$ cat src/rtl/count_tick_ctrl_pkg.sv
// Shared constants and FSM encoding for the LED counter rate/step controller.
// Defaults are derived from the board clock so a clock change only touches CLK_HZ.
package count_tick_ctrl_pkg;

   localparam int CLK_HZ           = 134_000_000;
   localparam int DEFAULT_PRESCALE = 1 << $clog2(CLK_HZ);
   localparam int DEFAULT_DEBOUNCE = CLK_HZ / 100;

   typedef enum logic {
      ST_PAUSED  = 1'b0,
      ST_RUNNING = 1'b1
   } state_t;

endpackage

$ cat src/rtl/btn_debounce.sv
// Push-button conditioner: two-flop synchronizer, stable-count debouncer and a
// registered rising-edge detector that yields one press pulse per debounced press.
module btn_debounce
   import count_tick_ctrl_pkg::*;
#(
   parameter int DEBOUNCE_CYCLES = DEFAULT_DEBOUNCE
) (
   input  logic clk,
   input  logic reset,
   input  logic btn_raw,
   output logic level,
   output logic press
);

   localparam int            CW       = $clog2(DEBOUNCE_CYCLES + 1);
   localparam logic [CW-1:0] CNT_LAST = CW'(DEBOUNCE_CYCLES - 1);

   logic          sync_a;
   logic          sync_b;
   logic          level_q;
   logic [CW-1:0] cnt;

   // Level flips on the DEBOUNCE_CYCLES-th consecutive differing sample; any match restarts the count.
   always_ff @(posedge clk or negedge reset) begin
      if (!reset) begin
         sync_a  <= 1'b0;
         sync_b  <= 1'b0;
         level   <= 1'b0;
         level_q <= 1'b0;
         press   <= 1'b0;
         cnt     <= '0;
      end else begin
         sync_a  <= btn_raw;
         sync_b  <= sync_a;
         level_q <= level;
         press   <= level & ~level_q;
         if (sync_b == level) begin
            cnt <= '0;
         end else if (cnt == CNT_LAST) begin
            level <= ~level;
            cnt   <= '0;
         end else begin
            cnt <= cnt + 1'b1;
         end
      end
   end

endmodule

$ cat src/rtl/count_tick_ctrl.sv
// Tick generator for the LED counter: free-running prescaled ticks while RUNNING,
// one tick per step press while PAUSED, run button toggles between the two.
module count_tick_ctrl
   import count_tick_ctrl_pkg::*;
#(
   parameter int PRESCALE        = DEFAULT_PRESCALE,
   parameter int DEBOUNCE_CYCLES = DEFAULT_DEBOUNCE
) (
   input  logic clk,
   input  logic reset,
   input  logic btn_run,
   input  logic btn_step,
   output logic tick,
   output logic running
);

   localparam int            PW         = $clog2(PRESCALE);
   localparam logic [PW-1:0] PRESC_LAST = PW'(PRESCALE - 1);

   state_t        state;
   state_t        state_next;
   logic [PW-1:0] presc;
   logic [PW-1:0] presc_next;
   logic          tick_next;
   logic          run_press;
   logic          step_press;
   logic          unused_run_level;
   logic          unused_step_level;

   btn_debounce #(.DEBOUNCE_CYCLES(DEBOUNCE_CYCLES)) u_run_btn (
      .clk     (clk),
      .reset   (reset),
      .btn_raw (btn_run),
      .level   (unused_run_level),
      .press   (run_press)
   );

   btn_debounce #(.DEBOUNCE_CYCLES(DEBOUNCE_CYCLES)) u_step_btn (
      .clk     (clk),
      .reset   (reset),
      .btn_raw (btn_step),
      .level   (unused_step_level),
      .press   (step_press)
   );

   always_ff @(posedge clk or negedge reset) begin
      if (!reset) begin
         state <= ST_RUNNING;
         presc <= '0;
         tick  <= 1'b0;
      end else begin
         state <= state_next;
         presc <= presc_next;
         tick  <= tick_next;
      end
   end

   // A run press outranks both a coincident terminal count and a coincident step press.
   always_comb begin
      state_next = state;
      presc_next = presc;
      tick_next  = 1'b0;
      case (state)
         ST_RUNNING: begin
            if (run_press) begin
               state_next = ST_PAUSED;
               presc_next = '0;
            end else if (presc == PRESC_LAST) begin
               presc_next = '0;
               tick_next  = 1'b1;
            end else begin
               presc_next = presc + 1'b1;
            end
         end
         ST_PAUSED: begin
            presc_next = '0;
            if (run_press) begin
               state_next = ST_RUNNING;
            end else if (step_press) begin
               tick_next = 1'b1;
            end
         end
         default: begin
            state_next = ST_RUNNING;
            presc_next = '0;
         end
      endcase
   end

   assign running = (state == ST_RUNNING);

endmodule

$ cat config.mk
export PLATFORM = ihp-sg13g2
export DESIGN_NAME = count_tick_ctrl
export DESIGN_NICKNAME = d
export VERILOG_FILES = /design/src/rtl/count_tick_ctrl_pkg.sv /design/src/rtl/btn_debounce.sv /design/src/rtl/count_tick_ctrl.sv
export SDC_FILE = /design/constraint.sdc
export NUM_CORES = 1
export LEC_CHECK = 0
export ABC_CLOCK_PERIOD_IN_PS = 3800
export BUFFER_PORTS_ARGS = -buffer_cell sg13g2_buf_2
export CORE_MARGIN = 24
export CORE_UTILIZATION = 66
export CTS_CLUSTER_SIZE = 7
export DETAILED_ROUTE_END_ITERATION = 12
export PLACE_DENSITY_LB_ADDON = 0.3
export SYNTH_ARGS = -nofsm -noshare
export SYNTH_HDL_FRONTEND = slang
export SYNTH_HIERARCHICAL = 1
export SYNTH_SLANG_ARGS = --single-unit
$ cat constraint.sdc
create_clock -name clk -period 3.8 [get_ports clk]
set_clock_uncertainty 0.15 [all_clocks]
set_input_delay 0.76 -clock clk [delete_from_list [all_inputs] [get_ports clk]]
set_output_delay 0.76 -clock clk [all_outputs]
set_load 0.05 [all_outputs]
# --- Yosys cells after proc, flatten, opt, wreduce, memory -nomap -nowiden ---
# Index checks and enable logic that the tools add are counted.
op_classes:
  n_addsub: 3
  n_eq_ne: 5
  mux: 15
  n_bitwise: 9
  n_reduce_logical: 2
ops:
  columns: ["cell", "n"]
  rows:
  - ["$mux W21", 4]
  - ["$mux W27", 2]
  - ["$pmux W27 S2", 1]
  - ["$add A21 B1 Y21 const B", 2]
  - ["$eq A21 B21 Y1 const B", 2]
  - ["$add A27 B1 Y27 const B", 1]
  - ["$eq A27 B27 Y1 const B", 1]
  - ["$not A1 Y1", 7]
  - ["$mux W1", 6]
  - ["$pmux W1 S2", 2]
  - ["$reduce_and A2 Y1", 2]
  - ["$and A1 B1 Y1", 2]
  - ["$eq A1 B1 Y1", 2]
totals:
  register_bits: 81
  input_bits: 4
  output_inout_bits: 2
  elab_cells: 49

# --- Longest topological paths before layout ---
# Gate-level depths: netlist of run 1.
depth:
  word_depth: 4
  ltp_mapped: 6
  ltp_nobuf: 4

# --- Modules after synthesis ---
# The synthesis of run 1 kept the hierarchy.
by_module_without_submodules:
  columns: ["module", "n_inst", "cells_per_inst", "area_per_inst_um2", "seq_area_each_um2"]
  rows:
  - ["btn_debounce", 2, 122, 2298.8, 1273.7]
  - ["count_tick_ctrl", 1, 155, 2745.2, 1420.7]

# --- Worst setup path after synthesis of run 1 ---
# OpenSTA, ideal clock, no wires.
synth_timing:
  path_type: "flip-flop to flip-flop"
  startpoint: "register u_run_btn.cnt[0]"
  endpoint: "register u_run_btn.cnt[19]"
  setup_time_ps: 127
  t_arrival_ps: 1060
  t_required_ps: 3523
  setup_slack_ps: 2463
  path_stages_with_launch: 7
  path_buffers: 2
  synth_period_minus_slack_ps: 1337
  cell_sequence: "dfrbpq_1 nand4_1 or4_1 buf_4 buf_16 or3_1 a21oi_1"
synth_between:
  elab_chain_cells: 3
  elab_cells_between_ends: 4
  cone_classes: "1 x add/sub; 1 x eq/ne; 2 x mux"
synth_lines:
  columns: ["item", "line_no", "text"]
  rows:
  - ["start, declared", "btn_debounce.sv:21", "logic [CW-1:0] cnt;"]
  - ["start signal, assigned", "btn_debounce.sv:43", "cnt <= cnt + 1'b1;"]
  - ["$add A21 B1 Y21 / $eq A21 B21 Y1 (equally long branches)", "btn_debounce.sv:43, btn_debounce.sv:39", null]
  - ["$mux W21 (*)", "btn_debounce.sv:39", "end else if (cnt == CNT_LAST) begin"]
  - ["$mux W21 (*)", "btn_debounce.sv:37", "if (sync_b == level) begin"]
# Every way passes the cells marked *; elsewhere a longest branch is shown, timed or not.
# A chain may end at the register's enable or synchronous reset.

==> results of run 1 <==
==> worst max-delay path by stage <==
stage | slack, ns | endpoint | depth (start not counted) | from
2_1_floorplan | 2.46 | u_run_btn/cnt[19] | 6 | u_run_btn/cnt[0]
3_3_place_gp | 1.80 | presc[4] | 5 | reset
3_5_place_dp | 1.75 | presc[17] | 5 | reset
4_1_cts | 2.10 | presc[17] | 5 | reset
5_1_grt | 1.98 | u_run_btn/cnt[18] | 5 | u_run_btn/cnt[0]
6_report | 2.12 | presc[17] | 5 | reset
==> Yosys cell counts <==
cell type   n  area share [%]
buf_2       3            0.37
dfrbpq_1   81              54
nor2b_1     2            0.25
nand3b_1    3            0.52
nor4_2      2            0.59
a21o_1      2            0.35
nor3_1     16             2.0
nand2b_1    6            0.74
nand2_1    20             2.0
xnor2_1    22             4.3
buf_8       2            0.64
or3_1      23             4.0
nand4_1    23             3.4
or2_1       2            0.25
and3_2      1            0.17
a21oi_2     1            0.20
a221oi_1    8             1.6
and4_2      4            0.89
a21oi_1    20             2.5
buf_1       7            0.69
or2_2       1            0.15
buf_4       4            0.79
or4_1       4            0.79
nor4_1      2            0.30
mux2_1      3            0.74
and2_1      5            0.62
xor2_1     15             3.0
nand3_1    17             2.1
o21ai_1    28             3.5
and3_1      2            0.35
and4_1      8             1.6
inv_1      18             1.3
nor2_1     42             4.2
buf_16      2             1.2
==> kinds of logic after synthesis <==
| group | synth area share, % |
|---|---|
| and+or+nand+nor | 24.8 |
| AOI/OAI and AO/OA | 8.06 |
| muxes | 0.741 |
| buffers and inverters | 5.07 |
| xor gates and xnor gates | 7.31 |
| DFF | 54.0 |
==> through the flow <==
step,std cells,util (%)
final,448,72.8
after global routing,448,72.8
after CTS,448,72.8
after detailed placement,416,68.3
after global placement,416,68.3
after floorplan,399,-
==> per-layer routing <==
| layer | share of wire, % | up-vias |
|---|---|---|
| Metal4 | 3.4 | 0 |
| Metal5 | 0 | - |
| Metal3 | 41 | 64 |
| Metal2 | 56 | 1316 |
| Metal1 | - | 1569 |
==> area by class of cell <==
type,instances,area (sq um),share of cell area (%)
Timing Repair Buffer,35,263,3.37
Inverter,18,98.0,1.26
Clock buffer,17,392,5.02
Clock inverter,15,81.6,1.05
Multi-Input combinational cell,282,3000,38.5
Sequential cell,81,3970,50.8
==> report_power, final <==
group          internal [mW]  switching, mW
combinational        0.00670         0.0164
clock                  0.329          0.221
sequential              1.15        0.00474
==> sequential cells by signal, summed over array words and instances (netlist names) <==
| signal | count |
|---|---|
| presc | 27 |
| u_run_btn/cnt | 21 |
| u_step_btn/cnt | 21 |
| running | 1 |
| tick | 1 |
| u_run_btn/level | 1 |
| u_run_btn/level_q | 1 |
| u_run_btn/press | 1 |
| u_run_btn/sync_a | 1 |
| u_run_btn/sync_b | 1 |
| u_step_btn/level | 1 |
| u_step_btn/level_q | 1 |
| u_step_btn/press | 1 |
| u_step_btn/sync_a | 1 |
| u_step_btn/sync_b | 1 |
==> worst max-delay path: cells and delay by family <==
| kind | cells | cell delay [ns] |
|---|---|---|
| buffers and inverters | 5 | 0.92 |
==> out/metrics.cfg, run 1 <==
[run_status]
status = finished, violations left
violations = max-fanout violations

[grt]
grt_pass1_vias = 2931
top_usage_layer = Metal2
use_metal2_pct = 16.1
gr-usage-metal3_pct = 9.01
grt_pass1_wl_microns = 17000
grtUsageTotal_pct = 6.06
grt_start_max_net_pins = 17
metal4_usage_pct = 0
antenna_found_initial = 0
grt-ovfl-total = 0

[detailed_routing]
wl_metal3_microns = 4020
wl_per_cell_microns = 21.9
via_per_inst = 6.58
drt-pass1-iter-count = 5
num_vias = 2949
antenna_left = 0
drcViolationCount = 0
routed_wl_microns = 9790
drt_iter0_drc = 160
drt-metal2-wl_microns = 5450
wl_metal4_microns = 329

[critical_path]
reg2reg_to = u_run_btn/cnt[18]
crit_path_max_incr_delay_ns = 0.26
startpoint_type = input pin
crit_slowest_cell = buf_1
r2r_slack_ns = 2.12
critical_path_class = input pin to async pin
reg2regPathDepth = 5
arrival_ns = 1.68
cp-end-kind = async pin
required_ns = 3.80
timing.rr.start = u_run_btn/cnt[0]
path_cells = buf_2 > buf_1 > buf_1 > buf_1 > buf_1
cp_common_cell = buf_1
cp_max_fo = 8

[hold_path]
whs_endpoint = u_run_btn/sync_b
hold_start = u_run_btn/sync_a
hold_class = flop to flop
hold_path_depth = 0

[job]
drv_cap = 0

[cts]
cts_tree = done
cts-root-buf = buf_4
ctsHtreeMaxLevel = 4
cts_hold_buffers = 0
numCtsBuffers = 17
cts.clk_slew.worst_paths_ns = 0.03
clk_path_buf_depth = 2
cts_sinks = 81
cts_resized = 0
clk_latency_ns = 0.33
cts_setup_buffers = 0

[final_layout]
most-common-layout-cells = dfrbpq_1, nor2_1, inv_1
finish.instance_area_sq_um = 7810
final_common_cell = dfrbpq_1
final_layout_size_suffix_gt1_share_pct = 6.92
diodes = 0
fill_cells = 463
fin_nets = 439
area_growth_pct = 6.30

[place]
placed_area_sq_um = 7330
gp_congestion = 0.468
port-buffer-count = 5
place_ws_ns = 1.75
dp_hpwl_microns = 7030

[timing]
hold_viol = 0
drv_fanout = 1
fmax_ghz = 0.596
drv_slew = 0
min_period_ns = 1.68
fin_crit_sh_pct = 44.2
fin_tns_setup_ns = 0
relSlewSlack_pct = 85.0
hold_ws_ns = 0.0448
setup-violations-final = 0
setup_ws_ns = 2.12
grt_setup_unrepaired = false
tightestPinTransition_ns = 0.377

[logic_synthesis]
seq_area_frac_synth_pct = 54.0
yosysWarnings = 5
yosys_register_bits = 81
synth_cell_types = 34
syn-num-nets = 403
netlist_area_sq_um = 7340
netlist_instances = 399
syn_area_per_cell_sq_um = 18.4

[die]
die_h_microns = 153
die_w_microns = 153
rows = 27
core_sq_um = 10700
taps = 0
io_pins = 6
die-area_sq_um = 23600
initial_core_util_pct = 68.4

[power]
power_mw = 1.73
vdd_ir_drop_max_mv = 2.05
p_per_area_nw_per_um2 = 222
leakagePower_nw = 224

No activity file was read; power rests on OpenSTA's default activity.
==> run 2, diff against run 1 <==
--- a/config.mk
+++ b/config.mk
@@ -5,10 +5,10 @@
 export SDC_FILE = /design/constraint.sdc
 export NUM_CORES = 1
 export LEC_CHECK = 0
-export ABC_CLOCK_PERIOD_IN_PS = 3800
+export ABC_CLOCK_PERIOD_IN_PS = 1600
 export BUFFER_PORTS_ARGS = -buffer_cell sg13g2_buf_2
 export CORE_MARGIN = 24
-export CORE_UTILIZATION = 66
+export CORE_UTILIZATION = 61
 export CTS_CLUSTER_SIZE = 7
 export DETAILED_ROUTE_END_ITERATION = 12
 export PLACE_DENSITY_LB_ADDON = 0.3
==> constraint.sdc (replaced) <==
create_clock -name clk -period 1.6 [get_ports clk]
set_clock_uncertainty 0.15 [all_clocks]
set_input_delay 0.32 -clock clk [delete_from_list [all_inputs] [get_ports clk]]
set_output_delay 0.32 -clock clk [all_outputs]
set_load 0.05 [all_outputs]
==> run 2 against run 1 <==
  * The run still ends with max-fanout violations unresolved
  * Wire length rose by 1.9%
  * Flip-flop and latch count unchanged
  * Die area up 5.6%
  * Sequential power grew 140%
  * Utilization shrank 4.1 points
  * Non-clock buffer count rose by 16
  * Combinational power grew to 2.7 times the previous value
==> out/metrics.cfg, run 2 (synthesized netlist as in run 1, its figures left out) <==
[timing]
fin_crit_sh_pct = 88.4
drv_slew = 0
fmax_ghz = 0.707
hold_viol = 0
fin_tns_setup_ns = 0
tightestPinTransition_ns = 0.267
min_period_ns = 1.41
grt_setup_unrepaired = false
relSlewSlack_pct = 89.3
drv_fanout = 1
setup-violations-final = 0

[critical_path]
cp-end-kind = flop
cp_top_family = simple AND/OR/NAND/NOR gates
timing.rr.start = u_run_btn/cnt[0]
required_ns = 1.64
reg2reg_to = u_run_btn/cnt[18]
cp_max_fo = 7
crit_slowest_cell = or4_1
path_cells = nand4_1 > or4_1 > buf_1 > or3_1 > a221oi_1
cp-startpoint = u_run_btn/cnt[0]
arrival_ns = 1.45
crit_path_end = u_run_btn/cnt[18]
startpoint_type = flop
worstPathBufferInverterCount = 1
cp.depth = 5
critical_path_class = flop to flop
r2r_slack_ns = 0.19
reg2regPathDepth = 5
crit_path_max_incr_delay_ns = 0.31

[cts]
cts_sinks = 81
cts_setup_buffers = 0
ctsHtreeMaxLevel = 4
cts_tree = done
clk_path_buf_depth = 2
cts-root-buf = buf_4
clk_latency_ns = 0.34
cts_hold_buffers = 2
numCtsBuffers = 17
cts_resized = 0
cts.clk_slew.worst_paths_ns = 0.04

[place]
port-buffer-count = 5
placed_area_sq_um = 7440
gp_congestion = 0.443
dp_hpwl_microns = 7260

[die]
taps = 0
rows = 28
io_pins = 6
die-area_sq_um = 24900
die_w_microns = 158
die_h_microns = 158
core_sq_um = 11600
initial_core_util_pct = 63.4

[detailed_routing]
wl_per_cell_microns = 21.5
routed_wl_microns = 9980
drt_iter0_drc = 196
via_per_inst = 6.49
antenna_left = 0
drcViolationCount = 0
drt-pass1-iter-count = 4
num_vias = 3012

[power]
share_seq_of_total_power_pct = 66.4
leakagePower_nw = 267
vdd_ir_drop_max_mv = 5.38
p_int_mw = 3.54
p_sw_mw = 0.598
comb_power_share_pct = 1.5
p_per_area_nw_per_um2 = 521
p_clk_share_pct = 32.1
switching_share_pct = 14.4

[final_layout]
area_growth_pct = 8.25
most-common-layout-cells = dfrbpq_1, nor2_1, buf_1
diodes = 0
finish.instance_area_sq_um = 7950
largest_register = presc
final_common_cell = dfrbpq_1
reg_top3 = presc (27), u_run_btn/cnt (21), u_step_btn/cnt (21)
largest_reg_flops = 27
fin_nets = 455
final_util_pct = 68.6
final_layout_size_suffix_gt1_share_pct = 7.76

[grt]
antenna_found_initial = 0
grt_pass1_vias = 3060
grt_pass1_wl_microns = 17600
grt_start_max_net_pins = 17
grtUsageTotal_pct = 6.08
grt-ovfl-total = 0

[run_status]
violations = max-fanout violations
status = finished, violations left

[hold_path]
hold_class = flop to flop

[job]
drv_cap = 0

-- run 2: cell types whose count changed in the layout (fill, tap and decap cells not counted), sizes merged --
| cell | previous run | this run |
|---|---|---|
| dlygate4sd3 | 0 | 2 |
| buf | 52 | 66 |
-- run 2: cell type report --
type                       count  area [sq um]
multi-input combinational    282          3000
inverter                      18          98.0
sequential                    81          3970
clock inverter                15          81.6
timing repair buffer          51           406
fill                         540          3630
clock buffer                  17           392
-- run 2: power by group through the flow --
stage | sequential [mW] | combinational, mW | clock (mW)
after floorplan | 2.78 | 0.0187 | 0
after global routing | 2.75 | 0.0717 | 1.44
final | 2.75 | 0.0629 | 1.33
after CTS | 2.75 | 0.0636 | 1.36
after global placement | 2.78 | 0.0596 | 0
after detailed placement | 2.78 | 0.0602 | 0
-- run 2: metal layers --
metal   vias up  wire (microns)  global-route usage, %
Metal5        -               0                      0
Metal4        0             286                      0
Metal3       62            4120                   8.92
Metal2     1347            5580                   16.3
Metal1     1603               -                      -
-- run 2: worst min-delay path by stage --
stage,from,to,slack (ns),cells past startpoint
final,u_run_btn/sync_a,u_run_btn/sync_b,0.04,0
after global routing,reset,u_step_btn/cnt[4],0.04,1
after CTS,u_run_btn/sync_a,u_run_btn/sync_b,0.04,0
after detailed placement,u_run_btn/sync_a,u_run_btn/sync_b,0.03,0
after global placement,u_run_btn/sync_a,u_run_btn/sync_b,0.03,0
after floorplan,u_run_btn/sync_a,u_run_btn/sync_b,0.03,0
-- run 2: worst register-to-register path, delay by kind of cell (launching register included) --
family / cells / stage delay (ns)
buffers and inverters: 1 / 0.13
AO/OA/AOI/OAI: 1 / 0.14
flip-flops: 1 / 0.24
AND/OR/NAND/NOR: 3 / 0.60
-- run 2: per-stage QoR --
stage / std cells / hold slack (ns) / total power, mW / worst slack [ns]
2_1_floorplan: 399 / 0.0336 / 2.80 / 0.263
3_3_place_gp: 430 / 0.0342 / 2.84 / 0.260
3_5_place_dp: 430 / 0.0342 / 2.84 / 0.222
4_1_cts: 464 / 0.0432 / 4.17 / 0.204
5_1_grt: 464 / 0.0446 / 4.26 / 0.0225
6_report: 464 / 0.0414 / 4.14 / 0.186
==> run 3, diff against run 2 <==
--- a/config.mk
+++ b/config.mk
@@ -11,7 +11,9 @@
 export CORE_UTILIZATION = 61
 export CTS_CLUSTER_SIZE = 7
 export DETAILED_ROUTE_END_ITERATION = 12
+export HOLD_SLACK_MARGIN = 0.1
 export PLACE_DENSITY_LB_ADDON = 0.3
+export RECOVER_POWER = 25
 export SYNTH_ARGS = -nofsm -noshare
 export SYNTH_HDL_FRONTEND = slang
 export SYNTH_HIERARCHICAL = 1
==> run 3 against run 2 <==
  * Wire length rose by 0.19%
  * Sequential power about the same
  * Final cell count increased by 1.3%
  * Utilization grew 0.78 points
  * Critical path type unchanged
  * The run still ends with max-fanout violations unresolved
  * Via count rose by 1.5%
  * Design area increased by 1.1%
  * Flip-flop and latch count unchanged
  * Global-route usage about the same
  * Largest cell class unchanged
  * Count of clock-buffer cells in the layout stayed put
  * Combinational power increased by 4.9%
  * Sequential share of layout area is 0.56 points lower
==> out/metrics.cfg, run 3 (synthesized netlist as in run 1, its figures left out) <==
[critical_path]
required_ns = 1.64
startpoint_type = flop
cp-end-kind = flop
critical_path_class = flop to flop
cp_max_fo = 7
arrival_ns = 1.45

[place]
dpl.cell_count = 430
port-buffer-count = 5
dp_hpwl_microns = 7260
place_ws_ns = 0.222
placed_area_sq_um = 7440
gp_congestion = 0.443

[cts]
cts-root-buf = buf_4
cts_tree = done
ctsHtreeMaxLevel = 4
numCtsBuffers = 17
cts_setup_buffers = 0
cts_sinks = 81
clk_path_buf_depth = 2
clk_latency_ns = 0.34
cts.clk_slew.worst_paths_ns = 0.03

[detailed_routing]
wl_per_cell_microns = 21.3
num_vias = 3056
via_per_inst = 6.50
drt_iter0_drc = 193
routed_wl_microns = 10000
antenna_left = 0
drt-pass1-iter-count = 4
drcViolationCount = 0

[final_layout]
largest_register = presc
finish.instance_area_sq_um = 8040
diodes = 0
largest_reg_flops = 27
most-common-layout-cells = dfrbpq_1, nor2_1, buf_1
reg_top3 = presc (27), u_run_btn/cnt (21), u_step_btn/cnt (21)
fin_nets = 461
area_growth_pct = 9.49
final_layout_size_suffix_gt1_share_pct = 6.81
stdcell_count = 470
final_common_cell = dfrbpq_1

[timing]
grt_setup_unrepaired = false
fmax_ghz = 0.708
drv_fanout = 1
drv_slew = 0
fin_crit_sh_pct = 88.3
min_period_ns = 1.41
setup-violations-final = 0
fin_tns_setup_ns = 0
hold_viol = 0
setup_ws_ns = 0.187
tightestPinTransition_ns = 0.272
relSlewSlack_pct = 89.1

[grt]
grtUsageTotal_pct = 6.11
grt_start_max_net_pins = 17
grt_pass1_wl_microns = 17700
gr-usage-metal3_pct = 8.96
top_usage_layer = Metal2
grt_pass1_vias = 3084
metal4_usage_pct = 0
grt-ovfl-total = 0
use_metal2_pct = 16.3
antenna_found_initial = 0

[run_status]
status = finished, violations left
violations = max-fanout violations

[power]
leakagePower_nw = 264
p_per_area_nw_per_um2 = 516
vdd_ir_drop_max_mv = 5.37
power_mw = 4.15

[die]
core_sq_um = 11600
die_h_microns = 158
io_pins = 6
die_w_microns = 158
die-area_sq_um = 24900
rows = 28
initial_core_util_pct = 63.4
taps = 0

[hold_path]
hold_class = flop to flop

[job]
drv_cap = 0

## run 3: timing repair
action                                  4_1_cts  5_1_grt
endpoints found under the hold margin        11        0
endpoints found under the setup margin        0        0
gates resized for setup                       0        0
hold buffers                                  8        0
## run 3: metrics by stage
step	hold WS [ns]	utilization, %
global route	0.118	69.4
floorplan	0.0336	-
CTS	0.108	69.5
finish	0.108	69.4
detailed placement	0.0342	64.3
global placement	0.0342	64.3
## run 3: power breakdown
part | total, mW | switching (mW) | internal [mW]
registers | 2.75 | 0.0106 | 2.74
clock network | 1.33 | 0.547 | 0.782
logic | 0.0660 | 0.0413 | 0.0247
total | 4.15 | 0.599 | 3.55
## run 3: per-layer routing
metal   wire [microns]  part of all wire [%]
Metal4             314                   3.1
Metal5               0                     0
Metal2            5570                    56
Metal3            4120                    41
## run 3: path summary, 6_finish.rpt
path / start / end / slack [ns] / cells after the start
min reg2reg: u_run_btn/level / u_run_btn/level_q / 0.11 / 0
max in group asynchronous: reset / presc[8] / 0.32 / 4
min in group asynchronous: reset / u_step_btn/cnt[4] / 0.51 / 2
min: u_run_btn/level / u_run_btn/level_q / 0.11 / 0
max reg2reg: u_run_btn/cnt[0] / u_run_btn/cnt[18] / 0.19 / 5
max: u_run_btn/cnt[0] / u_run_btn/cnt[18] / 0.19 / 5
## run 3: layout make-up
cell class                      instances  area, sq um
Clock buffer                           17          392
Clock inverter                         15         81.6
Fill cell                             532         3540
Inverter                               18         98.0
Multi-Input combinational cell        282         3000
Sequential cell                        81         3970
Timing Repair Buffer                   57          499
## run 3: critical path, cell delays in order, from the launching register on
cell and delay, ns:
dfrbpq_1 0.24, nand4_1 0.14, or4_1 0.31, buf_1 0.13, or3_1 0.15, a221oi_1 0.14
